<file path="src/rtl/scd_trap_seq.sv">
// Trap request sequencer behind the SCD board: samples trap flags at NICOND and holds a trap-cycle request for CON.
// Optional diagnostic taken-counter and EBUS readback are built when SCD_TRAP_DIAG_EN is defined.
module scd_trap_seq #(
  parameter int unsigned HOLDOFF = 3
) (
  input  logic        clk3_trp_h,
  input  logic        mr_reset_02_l,
  input  logic        scd4_trap_req_1_h,
  input  logic        scd4_trap_req_2_h,
  input  logic        scd5_user_a_h,
  input  logic        con_nicond_trap_en_h,
  input  logic        con_pi_cycle_a_l,
  input  logic        con_trap_ack_h,
  input  logic        con_cond_instr_abort_h,
  input  logic        diag_read_func_13x_l,
  output logic        trp_req_h,
  output logic [1:0]  trp_code_h,
  output logic [8:0]  trp_vma_h,
  output logic        trp_upt_h,
  output logic        trp_busy_h,
  output logic [11:0] ebus_trp_h
);

  typedef enum logic [1:0] {
    ST_IDLE = 2'd0,
    ST_REQ  = 2'd1,
    ST_HOLD = 2'd2
  } state_t;

  localparam logic [3:0] HOLD_LOAD = 4'(HOLDOFF);
  localparam logic [8:0] VMA_BASE  = 9'o420;

  state_t     state;
  logic [3:0] hold_cnt;
  logic [1:0] flags;
  logic       sample;

  assign flags  = {scd4_trap_req_2_h, scd4_trap_req_1_h};
  assign sample = con_nicond_trap_en_h & con_pi_cycle_a_l & (flags != 2'b00);

`ifdef SCD_TRAP_DIAG_EN
  logic [7:0] taken_cnt;
`endif

  // NOTE: all state is written with non-blocking assignments so every register sees pre-edge values.
  always_ff @(posedge clk3_trp_h) begin
    if (!mr_reset_02_l) begin
      state      <= ST_IDLE;
      hold_cnt   <= 4'd0;
      trp_req_h  <= 1'b0;
      trp_code_h <= 2'b00;
      trp_vma_h  <= 9'd0;
      trp_upt_h  <= 1'b0;
      trp_busy_h <= 1'b0;
`ifdef SCD_TRAP_DIAG_EN
      taken_cnt  <= 8'd0;
`endif
    end else begin
      case (state)
        ST_IDLE: begin
          if (sample) begin
            state      <= ST_REQ;
            trp_req_h  <= 1'b1;
            trp_code_h <= flags;
            trp_vma_h  <= VMA_BASE + {7'd0, flags};
            trp_upt_h  <= scd5_user_a_h;
            trp_busy_h <= 1'b1;
          end
        end
        ST_REQ: begin
          // Ack takes priority over abort when both arrive together.
          if (con_trap_ack_h) begin
            state     <= ST_HOLD;
            trp_req_h <= 1'b0;
            hold_cnt  <= HOLD_LOAD;
`ifdef SCD_TRAP_DIAG_EN
            if (taken_cnt != 8'hFF) taken_cnt <= taken_cnt + 8'd1;
`endif
          end else if (con_cond_instr_abort_h) begin
            state      <= ST_IDLE;
            trp_req_h  <= 1'b0;
            trp_busy_h <= 1'b0;
          end
        end
        ST_HOLD: begin
          // Leaving on the edge where the count hits zero gives exactly HOLDOFF cycles in HOLD.
          hold_cnt <= hold_cnt - 4'd1;
          if (hold_cnt <= 4'd1) begin
            state      <= ST_IDLE;
            trp_busy_h <= 1'b0;
          end
        end
        default: begin
          state      <= ST_IDLE;
          hold_cnt   <= 4'd0;
          trp_req_h  <= 1'b0;
          trp_busy_h <= 1'b0;
        end
      endcase
    end
  end

`ifdef SCD_TRAP_DIAG_EN
  assign ebus_trp_h = diag_read_func_13x_l ? 12'd0 : {state, trp_code_h, taken_cnt};
`else
  logic unused_diag;
  assign unused_diag = diag_read_func_13x_l;
  assign ebus_trp_h  = 12'd0;
`endif

  a_req_has_code: assert property (@(posedge clk3_trp_h) trp_req_h |-> (trp_code_h != 2'b00));
  a_req_is_busy:  assert property (@(posedge clk3_trp_h) trp_req_h |-> trp_busy_h);

endmodule

</file>
<file path="config.mk">
export PLATFORM = ihp-sg13g2
export DESIGN_NAME = scd_trap_seq
export DESIGN_NICKNAME = d
export VERILOG_FILES = /design/src/rtl/scd_trap_seq.sv
export SDC_FILE = /design/constraint.sdc
export NUM_CORES = 1
export LEC_CHECK = 0
export BUFFER_PORTS_ARGS = -buffer_cell sg13g2_buf_2
export CAP_MARGIN = 15
export CORE_AREA = 18 18 81 84
export DETAILED_ROUTE_END_ITERATION = 8
export DIE_AREA = 0 0 99 102
export GPL_TIMING_DRIVEN = 1
export PLACE_DENSITY_LB_ADDON = 0.15
export SLEW_MARGIN = 10
export SYNTH_ARGS = -nofsm -noshare
export SYNTH_HDL_FRONTEND = slang
export SYNTH_SLANG_ARGS = --single-unit
</file>
<file path="constraint.sdc">
create_clock -name clk3_trp_h -period 0.8 [get_ports clk3_trp_h]
set_input_delay 0.04 -clock clk3_trp_h [delete_from_list [all_inputs] [get_ports clk3_trp_h]]
set_output_delay 0.04 -clock clk3_trp_h [all_outputs]
set_load 0.02 [all_outputs]
</file>
# [Yosys cells after proc, flatten, opt, wreduce, memory -nomap -nowiden]
# Index checks and enable logic that the tools add are counted.
[totals] ff_bits=20 in_bits=10 output_inout_bits=26 word_cells=43
[op_classes] addsub=2 order_cmp=1 n_eq_ne=8 n_mux=14 bitwise_logic=4 n_reduce_logical=7
[op_table] operator="4-bit one-hot mux with 3 select lines" n=1
[op_table] operator="2-bit != test (second input constant)" n=5
[op_table] operator="9-bit by 2-bit adder with 9-bit output (first input constant)" n=1
[op_table] operator="2-bit 2-to-1 mux" n=4
[op_table] operator="1-bit one-hot mux with 3 select lines" n=2
[op_table] operator="2-bit one-hot mux with 3 select lines" n=1
[op_table] operator="3-bit AND reduction" n=2
[op_table] operator="1-bit 2-to-1 mux" n=5
[op_table] operator="4-bit by 1-bit <= comparator with 1-bit output (second input constant)" n=1
[op_table] operator="4-bit 2-to-1 mux" n=1
[op_table] operator="2-bit AND reduction" n=2
[op_table] operator="4-bit AND reduction" n=1
[op_table] operator="4-bit by 1-bit subtractor with 4-bit output (second input constant)" n=1
[op_table] operator="3-bit != test (second input constant)" n=1
[op_table] operator="1-bit AND" n=2
[op_table] operator="2-bit by 1-bit equality test with 1-bit output (second input constant)" n=1
[op_table] operator="2-bit equality test (second input constant)" n=1
[op_table] operator="2-bit logical NOT" n=1
[op_table] operator="1-bit NOT" n=2
[op_table] operator="2-bit nonzero test" n=1

# [Depth between registers and ports, before layout]
# Gate-level depths: netlist (run 1).
[logic_depth] ltp_word=4 ltp_mapped=5

# [Worst setup path after synthesis (run 1)]
# No wires, ideal clock.
[synth_path] path_kind="reg2reg" startpoint="register state[0]" endpoint="register trp_code_h[0]" arrival_time_ns=0.626 setup_slack_ns=0.049 stages_incl_launch_ff=4 path_buffers=0 path_cell_list="dfrbpq_1 > nor4_2 > nand2b_1 > a21oi_1"
[synth_between] elab_chain_len=2
[synth_rtl] item="from (decl)" line_no="33" source="state_t state;"
[synth_rtl] item="from (signal assigned)" line_no="48" source="state <= ST_IDLE;"
[synth_rtl] item="from (signal assigned)" line_no="62" source="state <= ST_REQ;"
[synth_rtl] item="from (signal assigned)" line_no="73" source="state <= ST_HOLD;"
[synth_rtl] item="2-bit logical NOT" line_no="59" source="case (state)"
[synth_rtl] item="2-bit AND reduction (no source line)"
[synth_rtl] item="to (signal assigned)" line_no="64" source="trp_code_h <= flags;"
[synth_rtl] item="to (decl)" line_no="17" source="output logic [1:0] trp_code_h,"
# No other way between the ends.
# A chain may end at the register's enable or synchronous reset.

# [Worst setup path in the final report (run 1)]
[layout_path] startpoint="register state[0]" endpoint="register trp_vma_h[1]"
[layout_between] elab_chain_len=2
[layout_rtl] item="2-bit logical NOT" line_no="59"
[layout_rtl] item="2-bit AND reduction (no source line)"
[layout_rtl] item="to (signal assigned)" line_no="65" source="trp_vma_h <= VMA_BASE + {7'd0, flags};"
[layout_rtl] item="to (decl)" line_no="18" source="output logic [8:0] trp_vma_h,"
# No other way between the ends.

==> results of run 1 <==
## synth_stat cells, drive strengths merged
master	number	area, um^2
inv	2	10.89
nor3	6	54.43
a22oi	1	10.85
o21ai	4	36.29
nor2	13	94.35
nand2	5	39.92
nand2b	4	36.29
nand3b	1	12.70
or2	2	18.14
a21o	1	12.70
dfrbpq	12	587.9
tiehi	1	7.258
tielo	1	7.258
buf	22	163.3
nor2b	2	18.14
nor4	2	32.66
a221oi	2	29.03
and2	2	18.14
a21oi	7	63.50
## power by group through the flow
stage | logic (uW) | registers, uW | clock network (uW)
2_1_floorplan | 112 | 872 | 0
3_3_place_gp | 154 | 866 | 0
3_5_place_dp | 154 | 868 | 0
4_1_cts | 155 | 851 | 213
5_1_grt | 187 | 853 | 238
6_report | 167 | 855 | 197
## worst max path at each step
stage                          endpoint  slack, ps  depth (start not counted)
after floorplan           trp_code_h[0]         50                          3
after global placement        trp_upt_h         10                          4
after detailed placement   trp_vma_h[1]         -9                          4
after CTS                     trp_req_h          5                          4
after global routing          trp_upt_h        -50                          4
final                      trp_vma_h[1]        -10                          4
## sequential cells by signal, indices dropped and copies added, names as in the netlist
| name | count |
|---|---|
| hold_cnt | 4 |
| state | 2 |
| trp_vma_h | 2 |
| trp_busy_h | 1 |
| trp_code_h | 1 |
| trp_req_h | 1 |
| trp_upt_h | 1 |
## layout make-up
type,instances,area (um^2)
Clock buffer,3,27.22
Fill cell,252,2388
Inverter,2,10.89
Multi-Input combinational cell,52,518.9
Sequential cell,12,595.1
Tie cell,29,210.5
Timing Repair Buffer,28,259.5
## worst register-to-register path, stage delays in order, from the launching register on
cell,delay [ps]
dfrbpq_2,230
nor4_2,170
buf_4,150
nand2b_1,90
a21oi_2,50
## kinds of logic (layout without fill, tap and decap cells)
family,count (synthesis),after routing,share of synthesized area (%)
other,2,29,1.158
AO/OA/AOI/OAI,15,15,12.15
buffers and inverters,24,33,13.89
AND/OR/NAND/NOR,37,37,25.91
flip-flops,12,12,46.89
## metal layers
metal	vias up	part of all wire [%]	GRT usage (%)
Metal1	332	-	-
Metal4	0	0.70	0
Metal2	236	54	8.980
Metal5	-	0	0
Metal3	6	45	5.351
## cell usage in the layout (no fill, tap or decap), types with 3 or more instances in the layout
cell | Yosys | routed
a21oi_1 | 7 | 5
buf_1 | 20 | 8
buf_2 | 2 | 21
dfrbpq_1 | 12 | 8
dfrbpq_2 | 0 | 4
nand2_1 | 4 | 3
nand2b_1 | 4 | 3
nor2_1 | 13 | 11
nor3_1 | 6 | 4
o21ai_1 | 4 | 4
tiehi | 1 | 12
tielo | 1 | 17
## per-stage QoR
step,util (%),setup slack (ps),cells,hold slack (ps),setup TNS [ps]
after floorplan,-,48.65,117,124.6,0
after global placement,38.42,10.67,123,208.2,0
after detailed placement,38.42,-9.309,123,206.8,-26.99
after CTS,39.19,4.875,126,15.75,0
after global routing,40.45,-53.61,126,17.02,-237.9
final,40.45,-10.94,126,25.57,-21.39
## what timing repair did
item	CTS	global route
gates resized for setup	2	11
setup endpoints to repair	7	8
pin swaps	1	5
==> results.md, run 1 <==
- Status: complete, but fails checks
- Failing checks: setup timing
- CTS root buffer: buf_2
- Clock share of power: 16.2%
- RR Startpoint: state[0]
- YS warnings: 1
- Largest net degree at the start of global routing: 9
- Critical path buffer and inverter count: 1
- Cell area after synthesis: 1254 um^2
- First DRT Iteration DRCs: 22
- Share of cells above drive strength 1: 29.37%
- RSZ-0062 raised after global routing: true
- Sequential Power Share: 70.1%
- Worst path cell trace: nor4_2, buf_4, nand2b_1, a21oi_2
- Final worst slack: -10.94 ps
- DRC errors left: 0
- Wire length on Metal2: 1324 um
- # IOs: 36
- Total track usage: 3.494%
- Leakage power: 0.1554 uW
- Vias in the first global route: 633
- Crit. End Element: register
- Area grow syn2layout: 29.38%
- Initial antenna violation count: 0
- Hold_sp: mr_reset_02_l
- Power share of the combinational group: 13.7%
- Die span in y: 102 um
- Worst Hold Class: input pin to register
- Wire per inst: 19.40 um
- Clock Skews: 3.167 ps
- FP Rows: 17
- Worst hold path cell count: 2
- Final period demand of the worst path: 810.9 ps
- Post-route cell area: 1622 um^2
- Post-place instance area: 1540 um^2
- Worst-margin pin slew: 191.8 ps
- Vias/cell: 4.556
- Antenna Cells: 0
- Endpoints failing setup: 3
- Worst stage delay on the critical path: 230 ps
- CP startpoint: state[0]
- Critical path's slowest cell: dfrbpq_2
- Global-route wire length before repair: 3844 um
- Die area: 10100 um^2
- Hold Path End: hold_cnt[1]
- Worst VDD drop: 5508 uV
- Register area share after synthesis: 46.89%
- Max Clk Rate: 1.233 GHz
- Tap cells: 0
- H-tree depth: 1
- Routed via count: 574
- TritonCTS clock tree: done
- Sw frac: 19.89%
- Post-CTS Setup Inserts: 0
- Die span in x: 99 um
- Clk slew on worst S/H paths: 70 ps
- Max-fanout violation count: 0
- Drt pass-1 iters: 4
- Cells after synthesis: 90
- Post-synthesis register bit count: 12
- RePlAce Congestion: 0.4865
- Crit Reg-Reg Endpoint: trp_vma_h[1]
- Metal3 WL: 1103 um
- Synth cell types: 22
- Pins Over Slew Limit: 0
- R2R setup slack: -10 ps
- Total clock sinks: 12
- Clk buf depth: 2
- Initial core utilization: 31.27%
- Tot Pwr: 1218 uW
- Internal Power: 975.9 uW
- Crit path max-delay family: simple AND/OR/NAND/NOR gates
- Critical Path RT: 850 ps
- CP arrival: 860 ps
- Max_cap viols: 0
- Gr ovfl total: 0
- Pwr dens: 751.1 nW/um^2
- Critical Path Fanout Max: 7
- Worst Reg-to-Reg Cells: 4
- Syn avg cell area: 13.93 um^2
- Fin nets: 138
- Psw: 242.3 uW
- Worst-Skew Late Latency: 170 ps
- Core area: 4010 um^2
- CTS buffer count: 3
- Metal4 routed WL: 17 um
- Antenna-violating nets left: 0
- Setup crit start kind: register
- Rel. slew slack: 92.35%
- Fin crit share: 101.4%
- Buffers on Ports: 17
- Final Hold Viols: 0
- Detailed Route WL: 2445 um
- DPL Wire Length: 2034 um
- Hold buffer count at CTS: 0
- WS Path Type: register to register
Note: power is estimated with default switching activity, not from simulation.
==> run 2: changes to the inputs <==
- TNS_END_PERCENT: unset -> 5
==> results.md, run 2 (synthesis results as in run 1) <==
- CP arrival: 860 ps (about the same)
- Buffers on Ports: 17 (unchanged)
- Hold_sp: mr_reset_02_l
- Pwr dens: 751.7 nW/um^2 (about the same)
- Post-place setup slack: -9.309 ps (unchanged)
- Sequential Power Share: 70.1% (about the same)
- Worst-Skew Late Latency: 170 ps (about the same)
- First DRT Iteration DRCs: 21 (-4.5%)
- Initial core utilization: 31.27% (unchanged)
- Endpoints failing setup: 3 (unchanged)
- Failing checks: setup timing
- CP startpoint: state[0]
- Die area: 10100 um^2 (unchanged)
- Top Registers: hold_cnt x4, state x2, trp_vma_h x2
- RSZ-0062 raised after global routing: true
- Antenna Cells: 0 (unchanged)
- Critical path's slowest cell: dfrbpq_2
- Routed via count: 576 (+0.35%)
- Post-CTS Setup Inserts: 0 (unchanged)
- RePlAce Congestion: 0.4865 (unchanged)
- Detailed Route WL: 2443 um (about the same)
- Worst path cell trace: nor4_2, buf_4, nand2b_1, a21oi_2
- Total track usage: 3.494% (unchanged)
- Drt pass-1 iters: 4 (unchanged)
- Largest net degree at the start of global routing: 9 (unchanged)
- Crit. End Element: register
- CTS buffer count: 3 (unchanged)
- Layout Utilization: 40.36% (-0.091 points)
- Die span in y: 102 um (unchanged)
- Commonest non-fill, non-tap cell in the layout: buf_2
- Pins Over Slew Limit: 0 (unchanged)
- DRC errors left: 0 (unchanged)
- Share of cells above drive strength 1: 27.78% (-1.6 points)
- Clk slew on worst S/H paths: 70 ps (about the same)
- FILL cells: 254 (+0.79%)
- Final worst slack: -10.84 ps (+0.09680 ps)
- Vias/cell: 4.571 (+0.35%)
- Crit Reg-Reg Endpoint: trp_vma_h[1]
- Most flops, register: hold_cnt
- Largest register FFs: 4 (unchanged)
- FP Rows: 17 (unchanged)
- Clock Skews: 3.107 ps (-0.05990 ps)
- TritonCTS clock tree: done
- Sw frac: 19.91% (+0.021 points)
- DPL Wire Length: 2034 um (unchanged)
- Vias in the first global route: 633 (unchanged)
- RR Startpoint: state[0]
- Fin crit share: 101.4% (about the same)
- Worst VDD drop: 5605 uV (+1.8%)
- Hold Path End: hold_cnt[1]
- Power share of the combinational group: 13.7% (about the same)
- Post-route cell area: 1618 um^2 (-0.22%)
- Worst stage delay on the critical path: 230 ps (about the same)
- Global-route wire length before repair: 3844 um (unchanged)
- Most frequent cells in the layout: 21 x buf_2, 17 x tielo, 12 x tiehi, 11 x nor2_1, 10 x dfrbpq_1
- Top Usage Layer GRT: Metal2
- Crit path max-delay family: simple AND/OR/NAND/NOR gates
- Grt Metal2 use: 8.980% (unchanged)
- # IOs: 36 (unchanged)
- Final Hold Viols: 0 (unchanged)
- WS Path Type: register to register
- Internal Power: 974.2 uW (-0.17%)
- Leakage power: 0.1553 uW (about the same)
- Tap cells: 0 (unchanged)
- Clk buf depth: 2 (unchanged)
- Psw: 242.2 uW (about the same)
- Max_cap viols: 0 (unchanged)
- H-tree depth: 1 (unchanged)
- Initial antenna violation count: 0 (unchanged)
- Clock share of power: 16.2% (about the same)
- Gr ovfl total: 0 (unchanged)
- Worst Reg-to-Reg Cells: 4 (unchanged)
- Worst Hold Class: input pin to register
- Area grow syn2layout: 29.09%
- CTS root buffer: buf_2
- Critical path buffer and inverter count: 1 (unchanged)
- Worst-margin pin slew: 191.8 ps (unchanged)
- Worst hold path cell count: 2 (unchanged)
- Antenna-violating nets left: 0 (unchanged)
- Die span in x: 99 um (unchanged)
- Fin nets: 138 (unchanged)
- Critical Path Fanout Max: 7 (unchanged)
- Rel. slew slack: 92.35% (unchanged)
- Metal4 GRT Util: 0% (unchanged)
- Metal3 Use GR: 5.351% (unchanged)
- Core area: 4010 um^2 (unchanged)
- Final hold slack: 25.49 ps (-0.07380 ps)
- Final period demand of the worst path: 810.8 ps (-0.09680 ps)
- Max Clk Rate: 1.233 GHz (about the same)
- Max-fanout violation count: 0 (unchanged)
- Post-place instance area: 1540 um^2 (unchanged)
- Critical Path RT: 850 ps (about the same)
- Total clock sinks: 12 (unchanged)
- Wire per inst: 19.39 um (about the same)
- R2R setup slack: -10 ps (about the same)
- Status: complete, but fails checks
- Setup crit start kind: register
[run 2: changes by cell type in the layout (fill, tap and decap cells not counted)]
| cell | previous run | this run |
|---|---|---|
| dfrbpq_1 | 8 | 10 |
| dfrbpq_2 | 4 | 2 |
[run 2: how the worst max path moves through the flow]
stage / endpoint / depth (start not counted)
final: trp_vma_h[1] / 4
after detailed placement: trp_vma_h[1] / 4
after global routing: trp_upt_h / 4
after global placement: trp_upt_h / 4
after floorplan: trp_code_h[0] / 3
after CTS: trp_req_h / 4
[run 2: area by class of cell]
type                       instances  area [um^2]  share of cell area (%)
clock buffer                       3        27.22                   1.682
inverter                           2        10.89                  0.6726
multi-input combinational         52        518.9                   32.06
sequential                        12        591.5                   36.55
tie                               29        210.5                   13.00
timing repair buffer              28        259.5                   16.03
[run 2: metal layers]
layer   wire length (um)  part of all wire, %
Metal2              1320                   54
Metal3              1105                   45
Metal4                17                 0.70
Metal5                 0                    0
[run 2: worst reg2reg max path, stage by stage (launching register included)]
cell and delay, ps:
dfrbpq_2 230, nor4_2 170, buf_4 150, nand2b_1 90
a21oi_2 50
[run 2: power groups by stage]
stage | clock network (uW) | registers [uW] | logic [uW]
floorplan | 0 | 872 | 112
global placement | 0 | 866 | 154
detailed placement | 0 | 868 | 154
CTS | 213 | 851 | 155
global route | 238 | 852 | 187
finish | 197 | 853 | 167
[run 2: repair_timing]
item | in CTS | in global routing
hold buffers | 0 | 0
hold endpoints to repair | 0 | 0
endpoints found under the setup margin | 7 | 8
gates resized for setup | 2 | 9
pin swaps | 1 | 5
[run 2: per-stage QoR]
stage,power (uW),cells,setup TNS [ps]
after floorplan,984.1,117,0
after global placement,1020,123,0
after detailed placement,1022,123,-26.99
after CTS,1219,126,0
after global routing,1277,126,-256.5
final,1217,126,-21.10
